File: src/rtl/mips_seq_divider_pkg.sv
// Shared definitions for the sequential MIPS divider: default width, FSM states
// and iteration-counter sizing. Optional feature macro: MIPS_SIGNED_DIV_EN.
package mips_seq_divider_pkg;

    localparam int unsigned DIV_WIDTH_DEF = 32;

    typedef enum logic [1:0] {
        S_IDLE,
        S_RUN,
        S_FIX,
        S_DONE
    } div_state_e;

    function automatic int unsigned cnt_width(input int unsigned w);
        return $clog2(w) + 1;
    endfunction

endpackage

File: src/rtl/mips_seq_divider_if.sv
// Request/result bundle between the control unit (master) and the divider (slave).
interface mips_seq_divider_if
    import mips_seq_divider_pkg::*;
#(
    parameter int unsigned WIDTH = DIV_WIDTH_DEF
);
    logic             Start;
    logic             Signed;
    logic [WIDTH-1:0] Dividend;
    logic [WIDTH-1:0] Divisor;
    logic [WIDTH-1:0] Quotient;
    logic [WIDTH-1:0] Remainder;
    logic             Busy;
    logic             Done;
    logic             DivByZero;

    modport master (
        output Start, Signed, Dividend, Divisor,
        input  Quotient, Remainder, Busy, Done, DivByZero
    );

    modport slave (
        input  Start, Signed, Dividend, Divisor,
        output Quotient, Remainder, Busy, Done, DivByZero
    );
endinterface

File: src/rtl/div_sub_stage.sv
// Combinational trial subtract a - b as a + ~b + 1; carry out high means a >= b.
module div_sub_stage #(
    parameter int unsigned W = 33
) (
    input  logic [W-1:0] a,
    input  logic [W-1:0] b,
    output logic [W-1:0] diff,
    output logic         nonneg
);
    logic [W:0] sum;

    always_comb begin
        sum    = {1'b0, a} + {1'b0, ~b} + {{W{1'b0}}, 1'b1};
        diff   = sum[W-1:0];
        nonneg = sum[W];
    end
endmodule

File: src/rtl/mips_seq_divider.sv
// Multi-cycle restoring divider for DIV/DIVU (HI = remainder, LO = quotient).
// Signed operation is compiled in only when MIPS_SIGNED_DIV_EN is defined.
module mips_seq_divider
    import mips_seq_divider_pkg::*;
#(
    parameter int unsigned WIDTH = DIV_WIDTH_DEF
) (
    input  logic                     clk,
    input  logic                     rst,
    mips_seq_divider_if.slave        bus
);
    localparam int unsigned CW = cnt_width(WIDTH);

    div_state_e       state_q, state_d;
    logic [CW-1:0]    cnt_q, cnt_d;
    logic [WIDTH-1:0] rem_q, rem_d;
    logic [WIDTH-1:0] quo_q, quo_d;
    logic [WIDTH-1:0] dvs_q, dvs_d;
    logic             qneg_q, qneg_d;
    logic             rneg_q, rneg_d;
    logic             dzp_q, dzp_d;
    logic [WIDTH-1:0] quotient_q, quotient_d;
    logic [WIDTH-1:0] remainder_q, remainder_d;
    logic             busy_q, busy_d;
    logic             done_q, done_d;
    logic             dz_q, dz_d;

    logic             sa, sb;
    logic [WIDTH:0]   trial_a, trial_b, trial_diff;
    logic             trial_ok;
    logic             unused_diff_msb;

`ifdef MIPS_SIGNED_DIV_EN
    assign sa = bus.Signed & bus.Dividend[WIDTH-1];
    assign sb = bus.Signed & bus.Divisor[WIDTH-1];
`else
    logic unused_signed;
    assign sa            = 1'b0;
    assign sb            = 1'b0;
    assign unused_signed = bus.Signed;
`endif

    // The partial remainder always stays below the divisor, so its top bit is
    // implicit: the WIDTH+1-bit shifted value is {rem, next dividend bit}.
    assign trial_a         = {rem_q, quo_q[WIDTH-1]};
    assign trial_b         = {1'b0, dvs_q};
    assign unused_diff_msb = trial_diff[WIDTH];

    div_sub_stage #(.W(WIDTH + 1)) u_sub (
        .a      (trial_a),
        .b      (trial_b),
        .diff   (trial_diff),
        .nonneg (trial_ok)
    );

    always_comb begin
        state_d     = state_q;
        cnt_d       = cnt_q;
        rem_d       = rem_q;
        quo_d       = quo_q;
        dvs_d       = dvs_q;
        qneg_d      = qneg_q;
        rneg_d      = rneg_q;
        dzp_d       = dzp_q;
        quotient_d  = quotient_q;
        remainder_d = remainder_q;
        busy_d      = busy_q;
        done_d      = 1'b0;
        dz_d        = dz_q;
        case (state_q)
            S_IDLE: begin
                if (bus.Start) begin
                    state_d = S_RUN;
                    cnt_d   = CW'(WIDTH);
                    rem_d   = '0;
                    quo_d   = sa ? -bus.Dividend : bus.Dividend;
                    dvs_d   = sb ? -bus.Divisor : bus.Divisor;
                    qneg_d  = sa ^ sb;
                    rneg_d  = sa;
                    dzp_d   = (bus.Divisor == '0);
                    dz_d    = 1'b0;
                    busy_d  = 1'b1;
                end
            end
            S_RUN: begin
                rem_d = trial_ok ? trial_diff[WIDTH-1:0] : trial_a[WIDTH-1:0];
                quo_d = {quo_q[WIDTH-2:0], trial_ok};
                cnt_d = cnt_q - CW'(1);
                if (cnt_q == CW'(1)) state_d = S_FIX;
            end
            S_FIX: begin
                quotient_d  = qneg_q ? -quo_q : quo_q;
                remainder_d = rneg_q ? -rem_q : rem_q;
                dz_d        = dzp_q;
                busy_d      = 1'b0;
                done_d      = 1'b1;
                state_d     = S_DONE;
            end
            S_DONE:  state_d = S_IDLE;
            default: state_d = S_IDLE;
        endcase
    end

    always_ff @(posedge clk) begin
        if (rst) begin
            state_q     <= S_IDLE;
            cnt_q       <= '0;
            rem_q       <= '0;
            quo_q       <= '0;
            dvs_q       <= '0;
            qneg_q      <= 1'b0;
            rneg_q      <= 1'b0;
            dzp_q       <= 1'b0;
            quotient_q  <= '0;
            remainder_q <= '0;
            busy_q      <= 1'b0;
            done_q      <= 1'b0;
            dz_q        <= 1'b0;
        end else begin
            state_q     <= state_d;
            cnt_q       <= cnt_d;
            rem_q       <= rem_d;
            quo_q       <= quo_d;
            dvs_q       <= dvs_d;
            qneg_q      <= qneg_d;
            rneg_q      <= rneg_d;
            dzp_q       <= dzp_d;
            quotient_q  <= quotient_d;
            remainder_q <= remainder_d;
            busy_q      <= busy_d;
            done_q      <= done_d;
            dz_q        <= dz_d;
        end
    end

    assign bus.Quotient  = quotient_q;
    assign bus.Remainder = remainder_q;
    assign bus.Busy      = busy_q;
    assign bus.Done      = done_q;
    assign bus.DivByZero = dz_q;

endmodule

File: src/flat_wrapper.sv
// flat-port wrapper written by rule: the top's interface ports become plain ports
module mips_seq_divider_flat import mips_seq_divider_pkg::*;
#(
    parameter int unsigned WIDTH = DIV_WIDTH_DEF
)
  (clk, rst, bus_Start, bus_Signed, bus_Dividend, bus_Divisor, bus_Quotient, bus_Remainder, bus_Busy, bus_Done, bus_DivByZero);
  mips_seq_divider_if #(.WIDTH(WIDTH)) bus_i ();
  input  logic clk;
  input  logic rst;
  input wire logic [$bits(bus_i.Start)-1:0] bus_Start;
  input wire logic [$bits(bus_i.Signed)-1:0] bus_Signed;
  input wire logic [$bits(bus_i.Dividend)-1:0] bus_Dividend;
  input wire logic [$bits(bus_i.Divisor)-1:0] bus_Divisor;
  output wire logic [$bits(bus_i.Quotient)-1:0] bus_Quotient;
  output wire logic [$bits(bus_i.Remainder)-1:0] bus_Remainder;
  output wire logic [$bits(bus_i.Busy)-1:0] bus_Busy;
  output wire logic [$bits(bus_i.Done)-1:0] bus_Done;
  output wire logic [$bits(bus_i.DivByZero)-1:0] bus_DivByZero;
  assign bus_i.Start = bus_Start;
  assign bus_i.Signed = bus_Signed;
  assign bus_i.Dividend = bus_Dividend;
  assign bus_i.Divisor = bus_Divisor;
  assign bus_Quotient = bus_i.Quotient;
  assign bus_Remainder = bus_i.Remainder;
  assign bus_Busy = bus_i.Busy;
  assign bus_Done = bus_i.Done;
  assign bus_DivByZero = bus_i.DivByZero;
  mips_seq_divider #(.WIDTH(WIDTH)) u_core (.clk(clk), .rst(rst), .bus(bus_i));
endmodule
File: config.mk
export PLATFORM = ihp-sg13g2
export DESIGN_NAME = mips_seq_divider_flat
export DESIGN_NICKNAME = d
export VERILOG_FILES = /design/src/rtl/mips_seq_divider_pkg.sv /design/src/rtl/mips_seq_divider_if.sv /design/src/rtl/div_sub_stage.sv /design/src/rtl/mips_seq_divider.sv /design/src/flat_wrapper.sv
export SDC_FILE = /design/constraint.sdc
export NUM_CORES = 1
export LEC_CHECK = 0
export ABC_AREA = 1
export CORE_ASPECT_RATIO = 0.8
export CORE_MARGIN = 30
export CORE_UTILIZATION = 57
export CTS_CLUSTER_SIZE = 8
export DETAILED_ROUTE_END_ITERATION = 6
export DONT_BUFFER_PORTS = 1
export GPL_TIMING_DRIVEN = 0
export PLACE_DENSITY = 0.81
export SLEW_MARGIN = 30
export SYNTH_ARGS = -nofsm -noshare
export SYNTH_HDL_FRONTEND = slang
export SYNTH_SLANG_ARGS = --single-unit
File: constraint.sdc
create_clock -name clk -period 2.2 [get_ports clk]
set_input_delay 0.11 -clock clk [delete_from_list [all_inputs] [get_ports clk]]
set_output_delay 0.11 -clock clk [all_outputs]
set_load 0.01 [all_outputs]
==> Word-level counts from Yosys, hierarchy flattened <==
Index checks and enable logic that the tools add are counted.
W data, S select, Z words.
{ "op_classes": {"addsub": 3, "n_reduce_logical": 8, "magnitude_cmp": 0, "n_mul": 0, "muxes": 15, "bitwise_logic": 1, "eq_ne": 6, "shifts": 0, "div_mod_pow": 0} }
{ "ops": {"columns": ["operator", "count"], "rows": [
  ["$pmux W32 S2", 2],
  ["$mux W32", 3],
  ["$add A33 B33 Y34", 1],
  ["$add A34 B1 Y34 const B", 1],
  ["$not A32 Y33", 1],
  ["$logic_not A32 Y1", 1],
  ["$pmux W6 S2", 1],
  ["$pmux W2 S4", 1],
  ["$reduce_and A2 Y1", 4],
  ["$eq A6 B1 Y1 const B", 1],
  ["$mux W6", 1],
  ["$sub A6 B1 Y6 const B", 1],
  ["$eq A2 B2 Y1 const B", 2],
  ["$mux W2", 2],
  ["$pmux W1 S2", 2],
  ["$reduce_bool A2 Y1", 2],
  ["$mux W1", 3],
  ["$eq A2 B1 Y1 const B", 1],
  ["$logic_not A2 Y1", 1],
  ["$ne A2 B1 Y1 const B", 1],
  ["$ne A2 B2 Y1 const B", 1]
]} }
{ "totals": {"input_bits": 68, "elab_cells": 44, "mem_count": 0, "latch_bits": 0, "register_bits": 172, "rom_bits": 0, "mem_bits_rw": 0} }

==> Depth between registers and ports, before layout <==
Gate-level depths: netlist of run 1.
{ "logic_depth": {"ltp_word": 5, "depth_mapped": 39, "mapped_depth_nobuf": 37} }

==> Hierarchy <==
From an unflattened synthesis of run 1, not the netlist that was laid out.
{ "hier_totals": {"hier_cells": 1174, "area_unflattened_um2": 17171.4} }
{ "by_module_without_submodules": {"columns": ["mod", "area_each_um2", "cells_each", "instances"], "rows": [
  ["mips_seq_divider", 14477.1, 872, 1],
  ["div_sub_stage", 2694.3, 302, 1]
]} }

==> Least setup slack after synthesis of run 1 <==
No wires, ideal clock.
{ "synth_path": {"kind": "register to register", "start": "reg u_core.rem_q[0]", "end": "reg u_core.rem_q[28]", "period_less_slack_ns": 2.466, "path_buffers": 2, "t_required_ns": 2.079, "setup_time_ns": 0.121, "arrival_ns": 2.346, "path_stages_with_launch": 39, "slack_ns": -0.266, "cell_sequence": "dfrbpq_1 nor2_2 o21ai_1 nand2_2 nand2_2 inv_2 o21ai_1 nand3_1 nand2_2 nand3_1 nand2_2 nand3_1 nand2_2 nand3_1 nand2_2 nand2_2 nand2_2 nand2_2 [... 3 more ...] nand2_2 nand2_2 nand2_2 nand2_2 nand2_2 nand2_2 nand2_2 nand2_2 nand2_2 nand2_2 nand2_2 nand2_2 buf_16 buf_16 nand2_2 o21ai_1 nand2_2 a21oi_2"} }
{ "synth_between": {"elab_chain_len": 4} }
{ "synth_rtl": {"columns": ["element", "line_no", "text"], "rows": [
  ["start: declaration", "mips_seq_divider.sv:16", "logic [WIDTH-1:0] rem_q, rem_d;"],
  ["start signal: assignment", "mips_seq_divider.sv:122", "rem_q <= rem_d;"],
  ["$add A33 B33 Y34", "div_sub_stage.sv:13", "sum = {1'b0, a} + {1'b0, ~b} + {{W{1'b0}}, 1'b1};"],
  ["$add A34 B1 Y34", "div_sub_stage.sv:13", null],
  ["$mux W32", "mips_seq_divider.sv:86", "rem_d = trial_ok ? trial_diff[WIDTH-1:0] : trial_a[WIDTH-1:0];"],
  ["$pmux W32 S2", "mips_seq_divider.sv:70", "case (state_q)"]
]} }
Every way passes these cells.
A chain may end at the register's enable or synchronous reset.

==> Worst setup path after layout of run 1 <==
{ "layout_path": {"start": "reg u_core.dvs_q[0]", "end": "reg u_core.rem_q[10]"} }
{ "layout_between": {"elab_chain_len": 5} }
{ "layout_rtl": {"columns": ["element", "line_no", "text"], "rows": [
  ["start: declaration", "mips_seq_divider.sv:18", "logic [WIDTH-1:0] dvs_q, dvs_d;"],
  ["start signal: assignment", "mips_seq_divider.sv:124", "dvs_q <= dvs_d;"],
  ["$not A32 Y33", "div_sub_stage.sv:13", null],
  ["$add A33 B33 Y34", "div_sub_stage.sv:13", null],
  ["$add A34 B1 Y34", "div_sub_stage.sv:13", null],
  ["$mux W32", "mips_seq_divider.sv:86", null],
  ["$pmux W32 S2", "mips_seq_divider.sv:70", null]
]} }
Every way passes these cells.

==> results.ini, run 1 <==
[die]
die_y_um=212
die_w_um=251
rows=40
ios=135
initial_core_util_pct=57.6
fp.dieArea_um2=53200
taps=0
coreArea_um2=28700

[status]
violations=max-fanout violations, negative setup slack
outcome=finished, violations left

[finish]
final_common_cell=buf_1
multiInputGateArea_um2=6870
area_delta_synth_final_pct=37.8
drive_gt1_share_pct=10.4
layout.nets=1690
nFillCells=1020
n_antenna_cell=0
final_cell_mix=buf_1 (269), a21oi_1 (206), o21ai_1 (191)
seq_area_um2=8430

[pwr]
power.total_mw=11.6
leakage_nw=584
power_density_nw_per_um2=510
vdd_drop_max_uv=8380

[drt]
wl_um=50700
routedWlPerCell_um=31.1
vias=10400
ant_nets=0
via_per_inst=6.39
first_iter_violations=1196
drt_drc_violations_left=0
first_pass_iters=5

[setup_path]
cp_common_cell=nand2_2
cp.arrival_ps=3520
crit_family=simple AND/OR/NAND/NOR gates
cp-start-kind=register
end_kind=register
reg2reg_slack_ps=-1070
worst_r2r_path_depth=42
rr_startpoint=u_core.dvs_q[0]$_SDFFE_PP0P_
crit_type=register to register
critPathMaxStageDelay_ps=200
slowest_stage=dfrbpq_2
cp_max_fo=8
critPathBufInv=8
crit_start=u_core.dvs_q[0]$_SDFFE_PP0P_
crit_required_ps=2450
reg2reg_to=u_core.rem_q[10]$_SDFFE_PP0P_

[timing]
fin_ws_ps=-1070
fmax_ghz=0.306
hold_viol=0
max_slew_margin_pct=84.7
clock_skew_ps=12.2
period_share_pct=149
whs_ps=114
drv_fanout=1
final-setup-viol-count=33
slew_violations=0
fin_crit_ps=3270
rsz0062_at_grt=yes
worst_slew_pin_slew_ps=384

[global_route]
overflow=0
grt_pass1_vias=9694
grt_max_degree=17
antenna_found_initial=0
grt_first_pass_wirelength_um=71800
grtUsageTotal_pct=11.8

[synthesis]
synth_ff_type=dfrbpq_1
ys_ff_latch=172
syn_area_um2=16600
synth_area_per_cell_um2=15.0
ys_warn_count=1
synthCells=1102
ys_types=29
ys_seq_area_share_pct=50.9

[clocking]
clkSinkCount=172
clock_path_buffers=3
ctsHtreeMaxLevel=5
path_clk_slew_ps=30
numCtsBuffers=49
cts_tree=built
clk_latency_ps=380
root_buffer=buf_8

[placement]
gp_congestion=0.524
io_buffers=0
dpl.hpwl_um=30600

[run]
cap_viol_max_count=0

[worst_hold_path]
holdPathEnd=u_core.cnt_q[0]$_SDFFE_PP0P_
hold_class=input port to register
holdPathStages=3
hp-start=bus_Start

[how the worst max path moves through the flow]
stage | to | slack, ps | depth (start not counted)
floorplan | u_core.rem_q[28]$_SDFFE_PP0P_ | -260 | 39
global placement | u_core.rem_q[20]$_SDFFE_PP0P_ | -520 | 37
detailed placement | u_core.rem_q[20]$_SDFFE_PP0P_ | -1120 | 39
CTS | u_core.rem_q[20]$_SDFFE_PP0P_ | -570 | 40
global route | u_core.rem_q[10]$_SDFFE_PP0P_ | -1230 | 42
finish | u_core.rem_q[10]$_SDFFE_PP0P_ | -1070 | 42
[flip-flops by register name, indices dropped and copies added (netlist names), 2 cells and up]
signal and flops:
u_core.bus.Quotient 32, u_core.bus.Remainder 32, u_core.cnt_q 6, u_core.dvs_q 32, u_core.quo_q 32, u_core.rem_q 32, u_core.state_q 2
[per-stage QoR]
stage	worst slack [ps]	setup TNS (ps)	area [um^2]	utilization, %	instances
after floorplan	-256	-7430	17800	-	1273
after global placement	-523	-15840	17800	62.0	1273
after detailed placement	-1120	-27610	18300	63.6	1338
after CTS	-571	-17240	22700	79.0	1648
after global routing	-1230	-38990	22800	79.4	1632
final	-1070	-33430	22800	79.4	1632
[cells in the mapped netlist (2+ instances only)]
cell,number,area (um^2)
a22oi_1,4,43.4
nor2b_1,14,127
buf_1,56,406
a21oi_1,223,2020
nand2_1,135,980
nor4_1,9,98.0
xnor2_1,16,232
nand4_1,2,21.8
nor2_1,57,414
nor3_1,5,45.4
buf_8,8,189
buf_4,2,29.0
nand3_1,19,172
nand2_2,28,305
inv_1,109,593
inv_2,2,14.5
nand2b_1,22,200
nor2_2,2,21.8
buf_16,4,181
xor2_1,15,218
o21ai_1,191,1730
dfrbpq_1,172,8430
[area by class of cell]
class	instances	share of cell area, %
Inverter	113	2.82
Clock inverter	12	0.286
Buffer	70	3.56
Clock buffer	49	6.59
Timing Repair Buffer	299	14.2
Multi-Input combinational cell	745	30.1
Sequential cell	172	37.0
Tie cell	172	5.47
[routing by layer]
layer   vias to the layer above  track usage, %  routed length [um]
Metal1                     4698               -                   -
Metal2                     4683            29.1               23300
Metal3                      999            17.1               19900
Metal4                       45            2.50                7170
Metal5                        -           0.131                 397
[tightest hold or removal path: cells and delay by family]
kind | cells | cell delay [ps]
buf+inv | 1 | 30
compound gates | 2 | 270
[cell families (layout without fill, tap and decap cells)]
family          after synthesis  after routing  synth area share (%)
xor+xnor                     31             31                  2.72
compound gates              420            420                  23.1
other cells                   1            172                0.0438
buf+inv                     184            543                  8.77
simple gates                294            294                  14.5
flops                       172            172                  50.9
[where the power goes]
group,switching (mW),internal [mW]
clock,1.10,2.17
combinational,1.78,1.61
sequential,0.217,4.75
[repair_timing]
| action | 4_1_cts | 5_1_grt |
|---|---|---|
| hold endpoints to repair | 76 | 0 |
| gates resized for setup | 49 | 38 |
| gates cloned | 0 | 0 |
| setup buffers | 210 | 18 |
| setup endpoints to repair | 33 | 35 |
| hold buffers | 66 | 0 |
| pin swaps | 38 | 43 |
Power figures use the tool's default switching activity.
==> inputs of run 2 (changes only) <==
--- a/config.mk
+++ b/config.mk
@@ -14,6 +14,7 @@
 export DONT_BUFFER_PORTS = 1
 export GPL_TIMING_DRIVEN = 0
 export PLACE_DENSITY = 0.81
+export SETUP_SLACK_MARGIN = 0.1
 export SLEW_MARGIN = 30
 export SYNTH_ARGS = -nofsm -noshare
 export SYNTH_HDL_FRONTEND = slang
==> run 2 against run 1 <==
The run still ends with max-fanout violations, negative setup slack unresolved. Clock skew increased by 4.5 ps. Global-route usage is 0.85 points higher. Via count is 7.7% higher. Wire length up 15%. Hold slack better by 23 ps. Clock-buffer cell count unchanged. Critical path depth down 1. Sequential share of layout area is 0.93 points lower. Design area up 2.6%.
==> results.ini, run 2 (synthesis gave the netlist of run 1 again) <==
[drt]
first_pass_iters=7  ; +2
vias=11200  ; +7.7%
wl_metal4_um=11000  ; +54%
first_iter_violations=1329  ; +11%
metal3_length_um=22300  ; +12%
routedWlPerCell_um=34.5  ; +11%
wl_um=58300  ; +15%
ant_nets=0  ; unchanged
via_per_inst=6.64  ; +4.0%
drt_drc_violations_left=0  ; unchanged
wl_metal2_um=24700  ; +6.1%

[setup_path]
slowest_stage=dfrbpq_2
crit_required_ps=2460  ; about the same
cp.depth=41  ; -2.4%
worst_r2r_path_depth=41  ; -2.4%
crit_start=u_core.dvs_q[1]$_SDFFE_PP0P_
cp_max_fo=2  ; -6
end_kind=register
cp-start-kind=register
crit_family=buffers and inverters
reg2reg_slack_ps=-1520  ; -450 ps
critPathBufInv=24  ; +16
critPathMaxStageDelay_ps=210  ; about the same
crit_type=register to register
reg2reg_to=u_core.rem_q[13]$_SDFFE_PP0P_
cp_common_cell=buf_1
cp.arrival_ps=3970  ; +450 ps
cp-endpoint=u_core.rem_q[13]$_SDFFE_PP0P_
rr_startpoint=u_core.dvs_q[1]$_SDFFE_PP0P_

[pwr]
net-switching-power_mw=3.41  ; +9.9%
p_sw_share_pct=28.0  ; +1.3 points
p_comb_share_pct=31.7  ; +2.5 points
power_density_nw_per_um2=521  ; +2.0%
vdd_drop_max_uv=16500  ; +97%
p_seq_share_pct=40.9  ; -1.8 points
p_int_mw=8.77  ; +2.7%
leakage_nw=569  ; -2.7%
pwr-share-clk_pct=27.5  ; -0.7 points

[clocking]
numCtsBuffers=49  ; unchanged
cts_tree=built
ctsHtreeMaxLevel=5  ; unchanged
clk_latency_ps=390  ; about the same
path_clk_slew_ps=40  ; about the same
clkSinkCount=172  ; unchanged
root_buffer=buf_8
clock_path_buffers=3  ; unchanged

[global_route]
grt_first_pass_wirelength_um=76700  ; +6.8%
grt_max_degree=17  ; unchanged
grt_pass1_vias=10100  ; +4.5%
grtUsageTotal_pct=12.7  ; +0.85 points
overflow=0  ; unchanged
antenna_found_initial=0  ; unchanged

[timing]
worst_slew_pin_slew_ps=342  ; -41.4 ps
slew_violations=0  ; unchanged
drv_fanout=1  ; unchanged
final.setup.tns_ps=-40640  ; -7210 ps
fin_crit_ps=3720  ; +446 ps
fmax_ghz=0.269  ; -12%
rsz0062_at_grt=yes
max_slew_margin_pct=86.4  ; +1.7 points
fin_ws_ps=-1520  ; -446 ps
clock_skew_ps=16.7  ; +4.46 ps
whs_ps=136  ; +22.9 ps
period_share_pct=169  ; +20 points
final-setup-viol-count=34  ; +3.0%
hold_viol=0  ; unchanged

[finish]
fin_cells=1690  ; +3.6%
post-route-util_pct=81.4  ; +2.0 points
drive_gt1_share_pct=12.0  ; +1.6 points
final_cell_mix=buf_1 (283), a21oi_1 (214), o21ai_1 (191)
n_antenna_cell=0  ; unchanged
layout.nets=1748  ; +3.4%
multiInputGateArea_um2=6830  ; -0.58%
area_delta_synth_final_pct=41.3
nFillCells=929  ; -8.9%
seq_area_um2=8430  ; unchanged
final_common_cell=buf_1

[placement]
dpl.hpwl_um=30600  ; unchanged
dpl.cell_count=1338  ; unchanged
gp_congestion=0.524  ; unchanged
io_buffers=0  ; unchanged

[run]
cap_viol_max_count=0  ; unchanged

[die]
die_w_um=251  ; unchanged
initial_core_util_pct=57.6  ; unchanged
die_y_um=212  ; unchanged
fp.dieArea_um2=53200  ; unchanged
coreArea_um2=28700  ; unchanged
rows=40  ; unchanged
ios=135  ; unchanged
taps=0  ; unchanged

[status]
outcome=finished, violations left
violations=max-fanout violations, negative setup slack

[worst_hold_path]
hold_class=input port to register

[run 2: cell types whose count changed in the layout (fill, tap and decap cells not counted)]
cell,delta
inv_1,-1
buf_16,+1
inv_2,+1
buf_2,+35
nand2_2,+1
a21oi_2,-8
a21oi_1,+8
buf_8,+4
nand2_1,-1
buf_4,-1
dlygate4sd3_1,+5
buf_1,+14
[run 2: worst min-delay path by stage]
| stage | start | to | slack, ps | depth (start not counted) |
|---|---|---|---|---|
| detailed placement | bus_Divisor[13] | u_core.dvs_q[13]$_SDFFE_PP0P_ | 220 | 2 |
| floorplan | bus_Divisor[1] | u_core.dvs_q[1]$_SDFFE_PP0P_ | 210 | 2 |
| global route | bus_Start | u_core.cnt_q[0]$_SDFFE_PP0P_ | 130 | 3 |
| global placement | bus_Divisor[30] | u_core.dvs_q[30]$_SDFFE_PP0P_ | 210 | 2 |
| CTS | rst | u_core.quo_q[0]$_SDFFE_PP0P_ | -120 | 2 |
| finish | bus_Start | u_core.cnt_q[0]$_SDFFE_PP0P_ | 140 | 3 |
[run 2: cell type report]
cell class	count	share of cell area, %
flip-flops and latches	172	36.0
multi-input cells	745	29.2
repair buffers	356	16.2
clock buffers	49	6.43
tie cells	172	5.33
plain buffers	71	3.76
inverters	113	2.75
clock inverters	12	0.279
[run 2: timing repair]
item / 4_1_cts / 5_1_grt
cloned: 0 / 0
resized for setup: 60 / 68
pin swaps: 28 / 30
endpoints found under the hold margin: 76 / 3
endpoints found under the setup margin: 33 / 45
setup buffers: 199 / 21
hold buffers: 69 / 2
[run 2: per-stage QoR]
stage	area, um^2	total power [mW]	setup WS (ps)
after floorplan	17800	6.39	-256
after global placement	17800	6.76	-523
after detailed placement	18300	6.93	-1120
after CTS	22900	11.2	-771
after global routing	23400	12.5	-1610
final	23400	12.2	-1520
[run 2: routing by layer]
| layer | share of wire (%) | track usage (%) | vias up |
|---|---|---|---|
| Metal5 | 0.53 | 0.0327 | - |
| Metal2 | 42 | 31.0 | 5068 |
| Metal1 | - | - | 4813 |
| Metal3 | 38 | 17.9 | 1267 |
| Metal4 | 19 | 3.51 | 80 |
[run 2: power groups by stage]
stage	combinational [mW]	sequential, mW	clock [mW]
2_1_floorplan	1.47	4.91	0
3_3_place_gp	1.78	4.98	0
3_5_place_dp	1.94	4.99	0
4_1_cts	3.05	4.96	3.23
5_1_grt	4.03	5.01	3.44
6_report	3.86	4.98	3.35
[run 2: tightest hold or removal path: cells and delay by family]
kind,cells,cell delay (ps)
buffers and inverters,1,30
AO/OA/AOI/OAI,2,290
==> inputs of run 3 (changes only) <==
--- a/config.mk
+++ b/config.mk
@@ -8,12 +8,13 @@
 export ABC_AREA = 1
 export CORE_ASPECT_RATIO = 0.8
 export CORE_MARGIN = 30
-export CORE_UTILIZATION = 57
+export CORE_UTILIZATION = 58
+export CTS_BUF_LIST = sg13g2_buf_4
 export CTS_CLUSTER_SIZE = 8
 export DETAILED_ROUTE_END_ITERATION = 6
 export DONT_BUFFER_PORTS = 1
 export GPL_TIMING_DRIVEN = 0
-export PLACE_DENSITY = 0.81
+export PLACE_DENSITY = 0.82
 export SETUP_SLACK_MARGIN = 0.1
 export SLEW_MARGIN = 30
 export SYNTH_ARGS = -nofsm -noshare
==> run 3 against run 2 <==
The run still ends with max-fanout violations, negative setup slack unresolved. Die area decreased by 1.3%. Total power fell by 11%. Combinational power grew 6.5%. Global-route usage grew 0.99 points. Setup slack lost 240 ps. Non-clock buffer count grew 59. Critical path depth is 5 higher. Highest routed layer unchanged.
==> results.ini, run 3 (synthesis gave the netlist of run 1 again) <==
[status]
outcome=finished, violations left
violations=max-fanout violations, negative setup slack

[pwr]
power_density_nw_per_um2=467  ; -10%
p_seq_share_pct=45.8  ; +4.9 points
p_comb_share_pct=37.9  ; +6.2 points
pwr-share-clk_pct=16.3  ; -11 points
p_sw_share_pct=30.7  ; +2.7 points
vdd_drop_max_uv=13900  ; -16%
p_int_mw=7.51  ; -14%
net-switching-power_mw=3.33  ; -2.4%
leakage_nw=512  ; -10%
power.total_mw=10.8  ; -11%

[drt]
wl_metal4_um=13300  ; +20%
first_pass_iters=7  ; unchanged
ant_nets=0  ; unchanged
wl_um=63800  ; +9.4%
drt_drc_violations_left=0  ; unchanged
routedWlPerCell_um=36.5  ; +5.7%
first_iter_violations=1744  ; +31%
metal3_length_um=23800  ; +6.7%
via_per_inst=6.92  ; +4.2%
vias=12100  ; +7.8%
wl_metal2_um=25600  ; +3.9%

[placement]
dpl.hpwl_um=30200  ; -1.1%
place_ws_ps=-1160  ; -46.6 ps
io_buffers=0  ; unchanged
gp_congestion=0.531  ; +1.2%

[timing]
slew_violations=0  ; unchanged
clock_skew_ps=31.4  ; +14.7 ps
max_slew_margin_pct=84.1  ; -2.2 points
worst_slew_pin_slew_ps=399  ; +56.3 ps
fin_crit_ps=3960  ; +239 ps
period_share_pct=180  ; +11 points
drv_fanout=1  ; unchanged
fmax_ghz=0.253  ; -6.0%
hold_viol=0  ; unchanged
rsz0062_at_grt=yes
fin_ws_ps=-1760  ; -239 ps
final-setup-viol-count=35  ; +2.9%

[setup_path]
critPathMaxStageDelay_ps=210  ; about the same
cp_max_fo=2  ; unchanged
reg2reg_slack_ps=-1760  ; -240 ps
cp-start-kind=register
cp.arrival_ps=4230  ; +260 ps
cp_common_cell=buf_1
worst_r2r_path_depth=46  ; +12%
rr_startpoint=u_core.dvs_q[1]$_SDFFE_PP0P_
reg2reg_to=u_core.rem_q[2]$_SDFFE_PP0P_
crit_type=register to register
end_kind=register
crit_required_ps=2470  ; about the same
slowest_stage=dfrbpq_2

[global_route]
antenna_found_initial=0  ; unchanged
overflow=0  ; unchanged
grt_max_degree=17  ; unchanged
grt_pass1_vias=10700  ; +5.5%
grtUsageTotal_pct=13.7  ; +0.99 points
grt_first_pass_wirelength_um=81500  ; +6.2%

[finish]
drive_gt1_share_pct=14.7  ; +2.7 points
n_antenna_cell=0  ; unchanged
layout.nets=1807  ; +3.4%
final_cell_mix=buf_1 (291), a21oi_1 (208), o21ai_1 (191)
area_delta_synth_final_pct=40.3
nFillCells=845  ; -9.0%
final_common_cell=buf_1

[worst_hold_path]
holdPathStages=3  ; unchanged
holdPathEnd=u_core.dvs_q[22]$_SDFFE_PP0P_
hp-start=bus_Divisor[22]
hold_class=input port to register

[die]
initial_core_util_pct=59.5  ; +1.9 points
die_y_um=211  ; -0.62%
coreArea_um2=27800  ; -3.2%
fp.dieArea_um2=52500  ; -1.3%
taps=0  ; unchanged
ios=135  ; unchanged
die_w_um=249  ; -0.66%
rows=39  ; -2.5%

[clocking]
clkSinkCount=172  ; unchanged
clk_latency_ps=430  ; +40 ps
cts_tree=built
root_buffer=buf_4
clock_path_buffers=3  ; unchanged
ctsHtreeMaxLevel=5  ; unchanged
path_clk_slew_ps=70  ; +30 ps
numCtsBuffers=49  ; unchanged

[run]
cap_viol_max_count=0  ; unchanged

## run 3: worst max path at each step
stage | startpoint | endpoint | slack (ps) | depth (start not counted)
2_1_floorplan | u_core.dvs_q[0]$_SDFFE_PP0P_ | u_core.rem_q[28]$_SDFFE_PP0P_ | -260 | 39
3_3_place_gp | u_core.quo_q[31]$_SDFFE_PP0P_ | u_core.rem_q[20]$_SDFFE_PP0P_ | -520 | 37
3_5_place_dp | u_core.quo_q[31]$_SDFFE_PP0P_ | u_core.rem_q[20]$_SDFFE_PP0P_ | -1160 | 39
4_1_cts | u_core.dvs_q[0]$_SDFFE_PP0P_ | u_core.rem_q[2]$_SDFFE_PP0P_ | -850 | 46
5_1_grt | u_core.dvs_q[1]$_SDFFE_PP0P_ | u_core.rem_q[7]$_SDFFE_PP0P_ | -1800 | 43
6_report | u_core.dvs_q[1]$_SDFFE_PP0P_ | u_core.rem_q[2]$_SDFFE_PP0P_ | -1760 | 46
## run 3: power groups by stage
stage | clock network (mW) | registers (mW) | logic [mW]
floorplan | 0 | 4.91 | 1.47
global placement | 0 | 4.98 | 1.78
detailed placement | 0 | 4.99 | 1.93
CTS | 1.64 | 4.94 | 3.11
global route | 1.84 | 4.99 | 4.23
finish | 1.77 | 4.96 | 4.11
## run 3: critical path, delay by kind of cell (launching register included)
kind                      cells  cell delay [ps]
xor gates and xnor gates      1              110
DFF                           1              210
and+or+nand+nor               1               50
buffers and inverters        40             2900
AOI/OAI and AO/OA             4              500
## run 3: layout make-up
type,count,area [um^2],share of cell area (%)
repair buffers,415,4400,18.9
tie cells,172,1250,5.38
flip-flops and latches,172,8430,36.3
clock buffers,49,711,3.06
multi-input cells,745,6860,29.5
plain buffers,71,860,3.70
clock inverters,12,65.3,0.281
inverters,113,648,2.79
## run 3: through the flow
step                      setup TNS, ps  utilization (%)  cells  hold slack [ps]  cell area [um^2]
after CTS                        -21030             81.2   1729             -160             22600
after global placement           -15800             64.0   1273              213             17800
final                            -42090             83.5   1749              195             23200
after floorplan                   -7430                -   1273              210             17800
after detailed placement         -29750             65.7   1338              215             18300
after global routing             -44020             83.5   1749              168             23200
## run 3: repair_timing
action / in CTS / in global routing
setup buffers: 261 / 18
endpoints found under the setup margin: 33 / 68
resized for setup: 50 / 139
pin swaps: 24 / 24
hold buffers: 69 / 2
hold endpoints to repair: 78 / 3
cloned: 0 / 0
## run 3: layer usage
layer   part of all wire [%]  global-route usage (%)
Metal2                    40                    32.3
Metal3                    37                    19.4
Metal4                    21                    4.75
Metal5                   1.7                   0.105
